`src/rtl/alu_req_scheduler.sv`:
```
// Round-robin scheduler sharing one combinational ALU between two requesters; latency ALU_LAT+1 cycles (1 for illegal op).
// Backpressure: a response held by rsp_ready=0 stalls in RESP and blocks all new grants.
module alu_req_scheduler #(
  parameter int ALU_LAT = 2,
  parameter int CNT_W   = 8
) (
  input  logic             clk,
  input  logic             rst_n,
  input  logic             req0_valid,
  output logic             req0_ready,
  input  logic [15:0]      req0_a,
  input  logic [15:0]      req0_b,
  input  logic [3:0]       req0_op,
  input  logic             req1_valid,
  output logic             req1_ready,
  input  logic [15:0]      req1_a,
  input  logic [15:0]      req1_b,
  input  logic [3:0]       req1_op,
  output logic [15:0]      alu_a,
  output logic [15:0]      alu_b,
  output logic [3:0]       alu_op,
  input  logic [31:0]      alu_result,
  input  logic [1:0]       alu_err,
  output logic             rsp_valid,
  input  logic             rsp_ready,
  output logic             rsp_id,
  output logic [31:0]      rsp_data,
  output logic [1:0]       rsp_err,
  output logic             busy,
  output logic [CNT_W-1:0] done_cnt
);
  localparam int LW = $clog2(ALU_LAT + 1);

  typedef enum logic [1:0] {IDLE, WAIT, RESP} state_t;

  state_t        state, state_nxt;
  logic          last_id;
  logic          any_vld;
  logic          grant_id;
  logic          accept;
  logic          op_legal;
  logic          div_zero;
  logic          rsp_fire;
  logic [15:0]   sel_a;
  logic [15:0]   sel_b;
  logic [3:0]    sel_op;
  logic [LW-1:0] cnt;

  // On a tie the requester that was not served last wins.
  always_comb begin
    any_vld  = req0_valid | req1_valid;
    grant_id = (req0_valid & req1_valid) ? ~last_id : req1_valid;
    sel_a    = grant_id ? req1_a  : req0_a;
    sel_b    = grant_id ? req1_b  : req0_b;
    sel_op   = grant_id ? req1_op : req0_op;
    op_legal = (sel_op <= 4'd4);
    div_zero = ((alu_op == 4'd3) || (alu_op == 4'd4)) && (alu_b == 16'd0);
    accept   = (state == IDLE) && any_vld;
    rsp_fire = (state == RESP) && rsp_ready;
  end

  always_ff @(posedge clk or negedge rst_n) begin
    if (!rst_n) begin
      state <= IDLE;
    end else begin
      state <= state_nxt;
    end
  end

  always_comb begin
    state_nxt  = state;
    req0_ready = 1'b0;
    req1_ready = 1'b0;
    rsp_valid  = 1'b0;
    busy       = (state != IDLE);
    case (state)
      IDLE: begin
        req0_ready = any_vld & ~grant_id;
        req1_ready = any_vld & grant_id;
        if (any_vld) begin
          state_nxt = op_legal ? WAIT : RESP;
        end
      end
      WAIT: begin
        if (cnt == LW'(1)) begin
          state_nxt = RESP;
        end
      end
      RESP: begin
        rsp_valid = 1'b1;
        if (rsp_ready) begin
          state_nxt = IDLE;
        end
      end
      default: state_nxt = IDLE;
    endcase
  end

  // Illegal opcodes never reach the ALU, so its inputs keep the last legal op.
  always_ff @(posedge clk or negedge rst_n) begin
    if (!rst_n) begin
      alu_a    <= '0;
      alu_b    <= '0;
      alu_op   <= '0;
      rsp_id   <= 1'b0;
      rsp_data <= '0;
      rsp_err  <= '0;
      last_id  <= 1'b1;
      cnt      <= '0;
      done_cnt <= '0;
    end else begin
      if (accept) begin
        rsp_id  <= grant_id;
        last_id <= grant_id;
        if (op_legal) begin
          alu_a  <= sel_a;
          alu_b  <= sel_b;
          alu_op <= sel_op;
          cnt    <= LW'(ALU_LAT);
        end else begin
          rsp_data <= '0;
          rsp_err  <= 2'b01;
        end
      end
      if (state == WAIT) begin
        cnt <= cnt - LW'(1);
        if (cnt == LW'(1)) begin
          rsp_data <= div_zero ? 32'd0 : alu_result;
          rsp_err  <= div_zero ? 2'b10 : alu_err;
        end
      end
      if (rsp_fire) begin
        done_cnt <= done_cnt + CNT_W'(1);
      end
    end
  end

endmodule
```
`config.mk`:
```
export PLATFORM = ihp-sg13g2
export DESIGN_NAME = alu_req_scheduler
export DESIGN_NICKNAME = d
export VERILOG_FILES = /design/src/rtl/alu_req_scheduler.sv
export SDC_FILE = /design/constraint.sdc
export NUM_CORES = 1
export LEC_CHECK = 0
export BUFFER_PORTS_ARGS = -buffer_cell sg13g2_buf_2
export CORE_MARGIN = 20
export CORE_UTILIZATION = 52
export CTS_CLUSTER_DIAMETER = 60
export CTS_CLUSTER_SIZE = 7
export DETAILED_ROUTE_END_ITERATION = 10
export PLACE_DENSITY = 0.92
export RECOVER_POWER = 25
export SLEW_MARGIN = 20
export SYNTH_ARGS = -nofsm -noshare
export SYNTH_HDL_FRONTEND = slang
export SYNTH_SLANG_ARGS = --single-unit
export TNS_END_PERCENT = 50
```
`constraint.sdc`:
```
create_clock -name clk -period 1.9 [get_ports clk]
set_clock_uncertainty 0.05 [all_clocks]
set_input_delay 0.19 -clock clk [delete_from_list [all_inputs] [get_ports clk]]
set_output_delay 0.19 -clock clk [all_outputs]
set_load 0.05 [all_outputs]
```
==> results of run 1 <==
metal layers:
layer | track usage [%] | up-vias | share of wire, %
Metal5 | 0 | - | 0
Metal4 | 0.208 | 0 | 2.9
Metal3 | 14.8 | 89 | 43
Metal2 | 25.8 | 1561 | 54
Metal1 | - | 1756 | -
worst paths after layout:
check | end | slack (ns)
min reg2reg | done_cnt[7] | 0.23
max in group asynchronous | rsp_data[16] | 1.16
min | done_cnt[0] | 0.02
max reg2reg | rsp_data[4] | 0.36
max | rsp_data[4] | 0.36
min in group asynchronous | alu_b[6] | 0.11
cell families after synthesis:
group	Yosys count	synth area share [%]
compound gates	44	7.67
xor+xnor	9	1.83
flops	84	57.8
simple gates	104	11.8
buf+inv	20	3.03
mux	70	17.8
flip-flops by register name (all words and copies together), names as in the netlist:
name      cells
state         2
last_id       1
alu_b        16
alu_a        16
done_cnt      8
cnt           2
rsp_id        1
rsp_err       2
rsp_data     32
alu_op        4
power by group through the flow:
stage	clock network [mW]	registers (mW)	logic (mW)
finish	1.11	3.46	2.41
detailed placement	0	3.49	2.38
CTS	1.13	3.46	2.42
global placement	0	3.46	2.34
global route	1.19	3.51	2.55
floorplan	0	4.32	0.798
critical path, delay by kind of cell, from the launching register on:
family	cells	cell delay (ns)
compound gates	2	0.35
flops	1	0.19
simple gates	2	0.45
buf+inv	2	0.38
layout by cell type (no fill, tap or decap), drive strengths merged, types with 5 or more instances in the layout:
cell and n:
buf 252, dfrbpq 84, mux2 70, nand2 40, nor2 37, a21o 36, dlygate4sd3 34, inv 14
xnor2 6, nand2b 5
stage by stage:
| stage | instances | instance area (sq um) | worst slack, ns | utilization (%) | hold WS [ns] |
|---|---|---|---|---|---|
| 2_1_floorplan | 331 | 7120 | 0.407 | - | 0.237 |
| 3_3_place_gp | 548 | 8980 | 0.411 | 67.9 | 0.219 |
| 3_5_place_dp | 548 | 8980 | 0.358 | 67.9 | 0.225 |
| 4_1_cts | 608 | 9940 | 0.346 | 75.1 | 0.000499 |
| 5_1_grt | 611 | 9990 | 0.191 | 75.5 | 0.00132 |
| 6_report | 611 | 9990 | 0.364 | 75.5 | 0.0172 |
area by class of cell:
| cell class | count | area [sq um] |
|---|---|---|
| fillers | 514 | 3240 |
| clock buffers | 17 | 392 |
| repair buffers | 269 | 2610 |
| clock inverters | 12 | 65.3 |
| inverters | 2 | 10.9 |
| flip-flops and latches | 84 | 4120 |
| multi-input cells | 227 | 2790 |
timing repair:
| action | CTS | global route |
|---|---|---|
| setup buffers | 0 | 0 |
| hold endpoints to repair | 31 | 3 |
| hold buffers | 31 | 3 |
==> flow_summary.ini, run 1 <==
[cts]
clkTransAtPathRegs_ns = 0.03
clock_sinks = 84
ctsResizeCount = 0
clockRootBuffer = buf_4
htreeDepth = 4
numCtsBuffers = 17
tritoncts = done
clkLatencyLatePin_ns = 0.33
cts_buffer_depth = 2

[pwr]
p_comb_share_pct = 34.6
pwr-share-clk_pct = 15.9
sw_frac_of_total_pct = 31.9
powerDensity_nw_per_um2 = 699
internal_power_mw = 4.75
ir_drop_uv = 10300
cellLeakagePower_nw = 293
power_switching_mw = 2.23
pwr-share-seq_pct = 49.6
report.power.total_mw = 6.98

[detailed_routing]
vias = 3406
wl_metal2_microns = 9830
dr_wl_metal4_microns = 527
drt_iter0_drc = 134
route.detailed.drc = 0
viasPerCell = 5.57
dr_wl_metal3_microns = 7780
wire_per_inst_microns = 29.7
dr.pass1.iters = 4
wl_microns = 18100
antenna_left = 0

[timing]
final_hold_viol_count = 0
drv_slew = 0
period_minus_slack_ns = 1.54
grt_setup_unrepaired = false
setup_viol_count_final = 0
worst_slew_pin_slew_ns = 0.248
drv_fanout = 1
fmax_mhz = 651
relSlewSlack_pct = 90.1
tns_ns = 0
fin_crit_sh_pct = 80.8

[synth]
synth_area_sq_um = 7120
avgSynthCellArea_sq_um = 21.5
yosysTopAreaCell = dfrbpq_1
yosysTopAreaCellShare_pct = 57.8
synth_ff_type = dfrbpq_1
syn_inst = 331
yosysSeqAreaShare_pct = 57.8
synth_seq_cells = 84
syn_nets = 442
yosysMostFrequentCell = dfrbpq_1
ys_top_cells_by_count = 84 x dfrbpq_1, 70 x mux2_1, 40 x nand2_1, 37 x nor2_1, 36 x a21o_1
ys_warn_count = 1
ys_types = 26
synth_area_leaders = dfrbpq_1 58%, mux2_1 18%, a21o_1 6.4%, nand2_1 4.1%, nor2_1 3.8%

[critical_path]
path_cells = nor2b_1, nand2_1, a21oi_2, buf_1, buf_1, a21o_1
start_kind = flop
end_kind = flop
r2r_cells = 6
slowest_stage = nor2b_1
slowest_delay_ns = 0.23
cp-startpoint = state[0]
required_ns = 2.06
crit_type = flop to flop
crit_path_max_fanout = 8
r2r_start = state[0]
crit_top_cell = buf_1
arrival_ns = 1.69

[grt]
antenna_found_initial = 0
overflow = 0
grt_pass1_wl_microns = 26400
track_usage_pct = 9.88
grt_max_degree = 17
grt_pass1_vias = 3547

[floorplanning]
nWellTaps = 0
fp.dieH_microns = 157
rows = 30
dieArea_sq_um = 24700
core_area_sq_um = 13200
ios = 194
start_util_pct = 53.8
die_w_microns = 157

[placed_design]
gp_congestion = 0.613
hpwl_microns = 14200
port_buffers = 193

[run]
drv_cap = 0

[hold_path]
worst_hold_path.num_cells = 3
worstHoldPathType = input pin to flop
min_from = rsp_ready

[final_layout]
antenna_cells = 0
syn_to_final_growth_pct = 40.2
nNetsFinal = 712
drive_gt1_share_pct = 34.9

[status]
status = finished, violations left
violations = fanout limit
Power figures use the tool's default switching activity.
==> run 2, diff against run 1 <==
Settings changed: CORE_UTILIZATION 52 to 44, PLACE_DENSITY 0.92 to 0.83.
Clock period 1.9 ns to 1.4 ns, I/O delays scaled along.
==> run 2 against run 1 <==
  * The run still ends with fanout limit unresolved
  * Count of clock-buffer cells in the layout did not move
  * Core utilization fell by 9.0 points
  * Combinational power rose by 41%
  * Die area grew 13%
  * Non-clock buffer count grew 13
  * Register-to-register slack got worse by 0.23 ns
  * Global-route usage decreased by 1.0 points
  * Via count down 0.41%
  * Critical path depth is 1 lower
  * Sequential share of layout area down 0.86 points
  * Final cell count increased by 2.1%
  * Clock power rose by 37%
  * Critical endpoint is now req1_ready
==> flow_summary.ini, run 2 (synthesis gave the netlist of run 1 again) <==
[status]
status = finished, violations left
violations = fanout limit

[critical_path]
slowest_delay_ns = 0.19
crit_path_max_fanout = 3
crit_top_cell = or2_1
required_ns = 1.21
path_cells = or2_1, or2_1, buf_1, nor2_1, buf_4
start_kind = flop
slowest_stage = dfrbpq_1
end_kind = output pin
crit_type = flop to output pin
arrival_ns = 1.12

[grt]
overflow = 0
grt_max_degree = 17
grt_pass1_wl_microns = 27600
track_usage_pct = 8.85
grt_pass1_vias = 3768
antenna_found_initial = 0

[final_layout]
nNetsFinal = 725
largest_reg_flops = 32
drive_gt1_share_pct = 35.7
antenna_cells = 0
final_common_cell = buf_2
stdcell_count = 624
largest_register = rsp_data
final_cell_mix = 193 x buf_2, 84 x dfrbpq_1, 70 x mux2_1, 46 x buf_1, 39 x nand2_1
syn_to_final_growth_pct = 43.2
top_regs = rsp_data x32, alu_a x16, alu_b x16

[cts]
clock_sinks = 84
cts_buffer_depth = 2
clkLatencyLatePin_ns = 0.33
tritoncts = done
htreeDepth = 4
clockRootBuffer = buf_4
clkTransAtPathRegs_ns = 0.04
numCtsBuffers = 17

[timing]
fin_crit_sh_pct = 93.7
fmax_mhz = 762
tns_ns = 0
drv_fanout = 1
final_hold_viol_count = 0
relSlewSlack_pct = 90.7
grt_setup_unrepaired = true
period_minus_slack_ns = 1.31
drv_slew = 0
setup_viol_count_final = 0
worst_slew_pin_slew_ns = 0.234

[detailed_routing]
route.detailed.drc = 0
wl_microns = 18500
dr.pass1.iters = 4
wire_per_inst_microns = 29.6
vias = 3392
drt_iter0_drc = 143
antenna_left = 0
viasPerCell = 5.44

[floorplanning]
nWellTaps = 0
die_w_microns = 167
core_area_sq_um = 15300
ios = 194
fp.dieH_microns = 167
rows = 32
start_util_pct = 46.5
dieArea_sq_um = 28000

[placed_design]
port_buffers = 193
hpwl_microns = 14400
gp_congestion = 0.615
placed_cells = 554

[pwr]
powerDensity_nw_per_um2 = 942
cellLeakagePower_nw = 415
ir_drop_uv = 19200

[run]
drv_cap = 0

[hold_path]
worstHoldPathType = input pin to flop
==> run 2: changes by cell type in the layout (fill, tap and decap cells not counted), sizes merged <==
cell,previous run,this run
buf,252,263
dlygate4sd3,34,36
==> run 2: critical path, delay by kind of cell, from the launching register on <==
kind,cells,cell delay [ns]
and+or+nand+nor,3,0.36
buffers and inverters,2,0.24
DFF,1,0.19
==> run 2: path summary, 6_finish.rpt <==
kind / slack [ns] / to / start / cells past startpoint
max in group asynchronous: 0.35 / alu_b[1] / rst_n / 5
min: 0.04 / alu_b[9] / req1_b[9] / 3
min reg2reg: 0.24 / done_cnt[6] / done_cnt[6] / 1
min in group asynchronous: 0.37 / alu_b[6] / rst_n / 2
max reg2reg: 0.13 / alu_b[0] / last_id / 7
max: 0.09 / req1_ready / state[0] / 5
==> run 2: layer usage <==
layer / routed length, microns / track usage, %
Metal2: 9430 / 20.9
Metal3: 8760 / 15.1
Metal4: 294 / 0
Metal5: 0 / 0
==> run 2: metrics by stage <==
stage / power (mW) / util [%] / setup WS, ns / area [sq um] / hold WS, ns
final: 9.61 / 66.5 / 0.0876 / 10200 / 0.0395
after global routing: 9.98 / 66.5 / -0.0283 / 10200 / 0.0149
after CTS: 9.62 / 66.2 / 0.0405 / 10200 / 0.0211
after detailed placement: 8.03 / 59.3 / 0.0501 / 9090 / 0.228
after global placement: 7.96 / 59.3 / 0.0825 / 9090 / 0.221
after floorplan: 6.95 / - / 0.0890 / 7130 / 0.187
==> run 2: repair_timing <==
action	CTS	global route
hold buffers	36	0
gates resized for setup	1	6
setup buffers	2	3
pin swaps	1	2
endpoints found under the setup margin	2	60
hold endpoints to repair	38	0
==> run 2: power by group <==
part	switching, mW	internal (mW)
Clock	0.631	0.886
Sequential	0.352	4.35
Combinational	2.09	1.29
==> run 2: cell type report <==
class / instances / area, sq um
multi-input cells: 227 / 2810
inverters: 2 / 10.9
clock inverters: 12 / 65.3
fillers: 667 / 5130
repair buffers: 282 / 2800
flip-flops and latches: 84 / 4120
clock buffers: 17 / 392
==> run 3, diff against run 2 <==
Settings changed: CORE_MARGIN 20 to not set, CTS_CLUSTER_SIZE 7 to 5.
==> run 3 against run 2 <==
  * The run still ends with fanout limit unresolved
  * Critical endpoint unchanged
  * Critical path depth did not move
  * Largest cell class unchanged
  * Sequential cell count unchanged
  * Worst setup slack lost 0.013 ns
  * Clock power is essentially flat
  * Die area fell by 5.9%
==> flow_summary.ini, run 3 (synthesis gave the netlist of run 1 again) <==
[final_layout]
syn_to_final_growth_pct = 42.5
multi_input_area_sq_um = 2820
final_common_cell = buf_2
drive_gt1_share_pct = 36.4
fin_util_pct = 64.2
antenna_cells = 0
largest_reg_flops = 32
n_fill_cell = 727
regArea_sq_um = 4120
top_regs = rsp_data x32, alu_a x16, alu_b x16
largest_register = rsp_data
final_cell_mix = 198 x buf_2, 84 x dfrbpq_1, 70 x mux2_1, 40 x nand2_1, 40 x buf_1
nNetsFinal = 722

[timing]
period_minus_slack_ns = 1.33
whs_ns = 0.0391
drv_slew = 0
grt_setup_unrepaired = true
worst_slew_pin_slew_ns = 0.233
drv_fanout = 1
final_hold_viol_count = 0
relSlewSlack_pct = 90.7
fin_crit_sh_pct = 94.6
fmax_mhz = 755
tns_ns = 0
setup_viol_count_final = 0

[pwr]
sw_frac_of_total_pct = 31.8
cellLeakagePower_nw = 446
ir_drop_uv = 10300
report.power.total_mw = 9.52
pwr-share-seq_pct = 49.4
pwr-share-clk_pct = 15.8
powerDensity_nw_per_um2 = 938
p_comb_share_pct = 34.8
power_switching_mw = 3.03
internal_power_mw = 6.50

[floorplanning]
ios = 194
nWellTaps = 0
core_area_sq_um = 15800
start_util_pct = 45.1
dieArea_sq_um = 26300
fp.dieH_microns = 162
rows = 33
die_w_microns = 162

[cts]
numCtsBuffers = 17
tritoncts = done
htreeDepth = 4
clock_sinks = 84
clkLatencyLatePin_ns = 0.33
clockRootBuffer = buf_4
clkTransAtPathRegs_ns = 0.03
cts_buffer_depth = 2

[grt]
grt_pass1_vias = 3686
track_usage_pct = 8.96
grt_max_degree = 17
overflow = 0
antenna_found_initial = 0
grt_pass1_wl_microns = 26400

[status]
status = finished, violations left
violations = fanout limit

[detailed_routing]
wire_per_inst_microns = 28.4
drt_iter0_drc = 149
route.detailed.drc = 0
antenna_left = 0
dr.pass1.iters = 4
vias = 3317
viasPerCell = 5.34
wl_microns = 17600

[critical_path]
arrival_ns = 1.14
r2r_cells = 8
crit_type = flop to output pin
start_kind = flop
crit_path_max_fanout = 3
end_kind = output pin
required_ns = 1.21

[hold_path]
worstHoldPathType = input pin to flop
worst_hold_path.num_cells = 3

[run]
drv_cap = 0

[placed_design]
gp_congestion = 0.591
hpwl_microns = 13900
port_buffers = 193
-- run 3: changes by cell type in the layout (fill, tap and decap cells not counted), sizes merged --
cell	delta
buf	-3
-- run 3: power groups by stage --
stage	logic (mW)	clock network, mW	registers [mW]
floorplan	1.09	0	5.86
global placement	3.22	0	4.71
detailed placement	3.26	0	4.74
CTS	3.32	1.53	4.71
global route	3.49	1.63	4.80
finish	3.32	1.50	4.70
-- run 3: final timing paths --
| check | start | endpoint | slack (ns) |
|---|---|---|---|
| setup / recovery | state[0] | req1_ready | 0.07 |
| hold / removal | req0_b[12] | alu_b[12] | 0.04 |
| setup reg to reg | last_id | rsp_data[26] | 0.10 |
| hold reg to reg | alu_op[3] | alu_op[3] | 0.25 |
| max in group asynchronous | rst_n | alu_b[2] | 0.36 |
| min in group asynchronous | rst_n | rsp_data[16] | 0.43 |
-- run 3: stage by stage --
| stage | instances | cell area, sq um | setup WS [ns] |
|---|---|---|---|
| 6_report | 621 | 10200 | 0.0749 |
| 4_1_cts | 618 | 10100 | 0.00607 |
| 3_3_place_gp | 553 | 9050 | 0.00180 |
| 5_1_grt | 621 | 10200 | -0.0200 |
| 3_5_place_dp | 553 | 9050 | 0.0293 |
| 2_1_floorplan | 331 | 7130 | 0.0890 |
-- run 3: layout make-up --
cell class	count	share of cell area [%]
Clock buffer	17	3.86
Sequential cell	84	40.5
Timing Repair Buffer	279	27.1
Clock inverter	12	0.643
Multi-Input combinational cell	227	27.8
Inverter	2	0.107
-- run 3: critical path, stage by stage (launching register included) --
cell and delay, ns:
dfrbpq_1 0.19, or2_1 0.14, or2_1 0.13, buf_1 0.10
nor2_1 0.09, buf_4 0.15
-- run 3: per-layer routing --
metal / track usage (%) / vias to the layer above / wire, microns
Metal2: 22.5 / 1512 / 9690
Metal5: 0 / - / 0
Metal3: 14.2 / 24 / 7820
Metal4: 0.0863 / 0 / 110
Metal1: - / 1781 / -
-- run 3: what timing repair did --
item	4_1_cts	5_1_grt
endpoints found under the setup margin	0	44
gates resized for setup	0	11
setup buffers	0	3
hold buffers	36	0
endpoints found under the hold margin	38	0
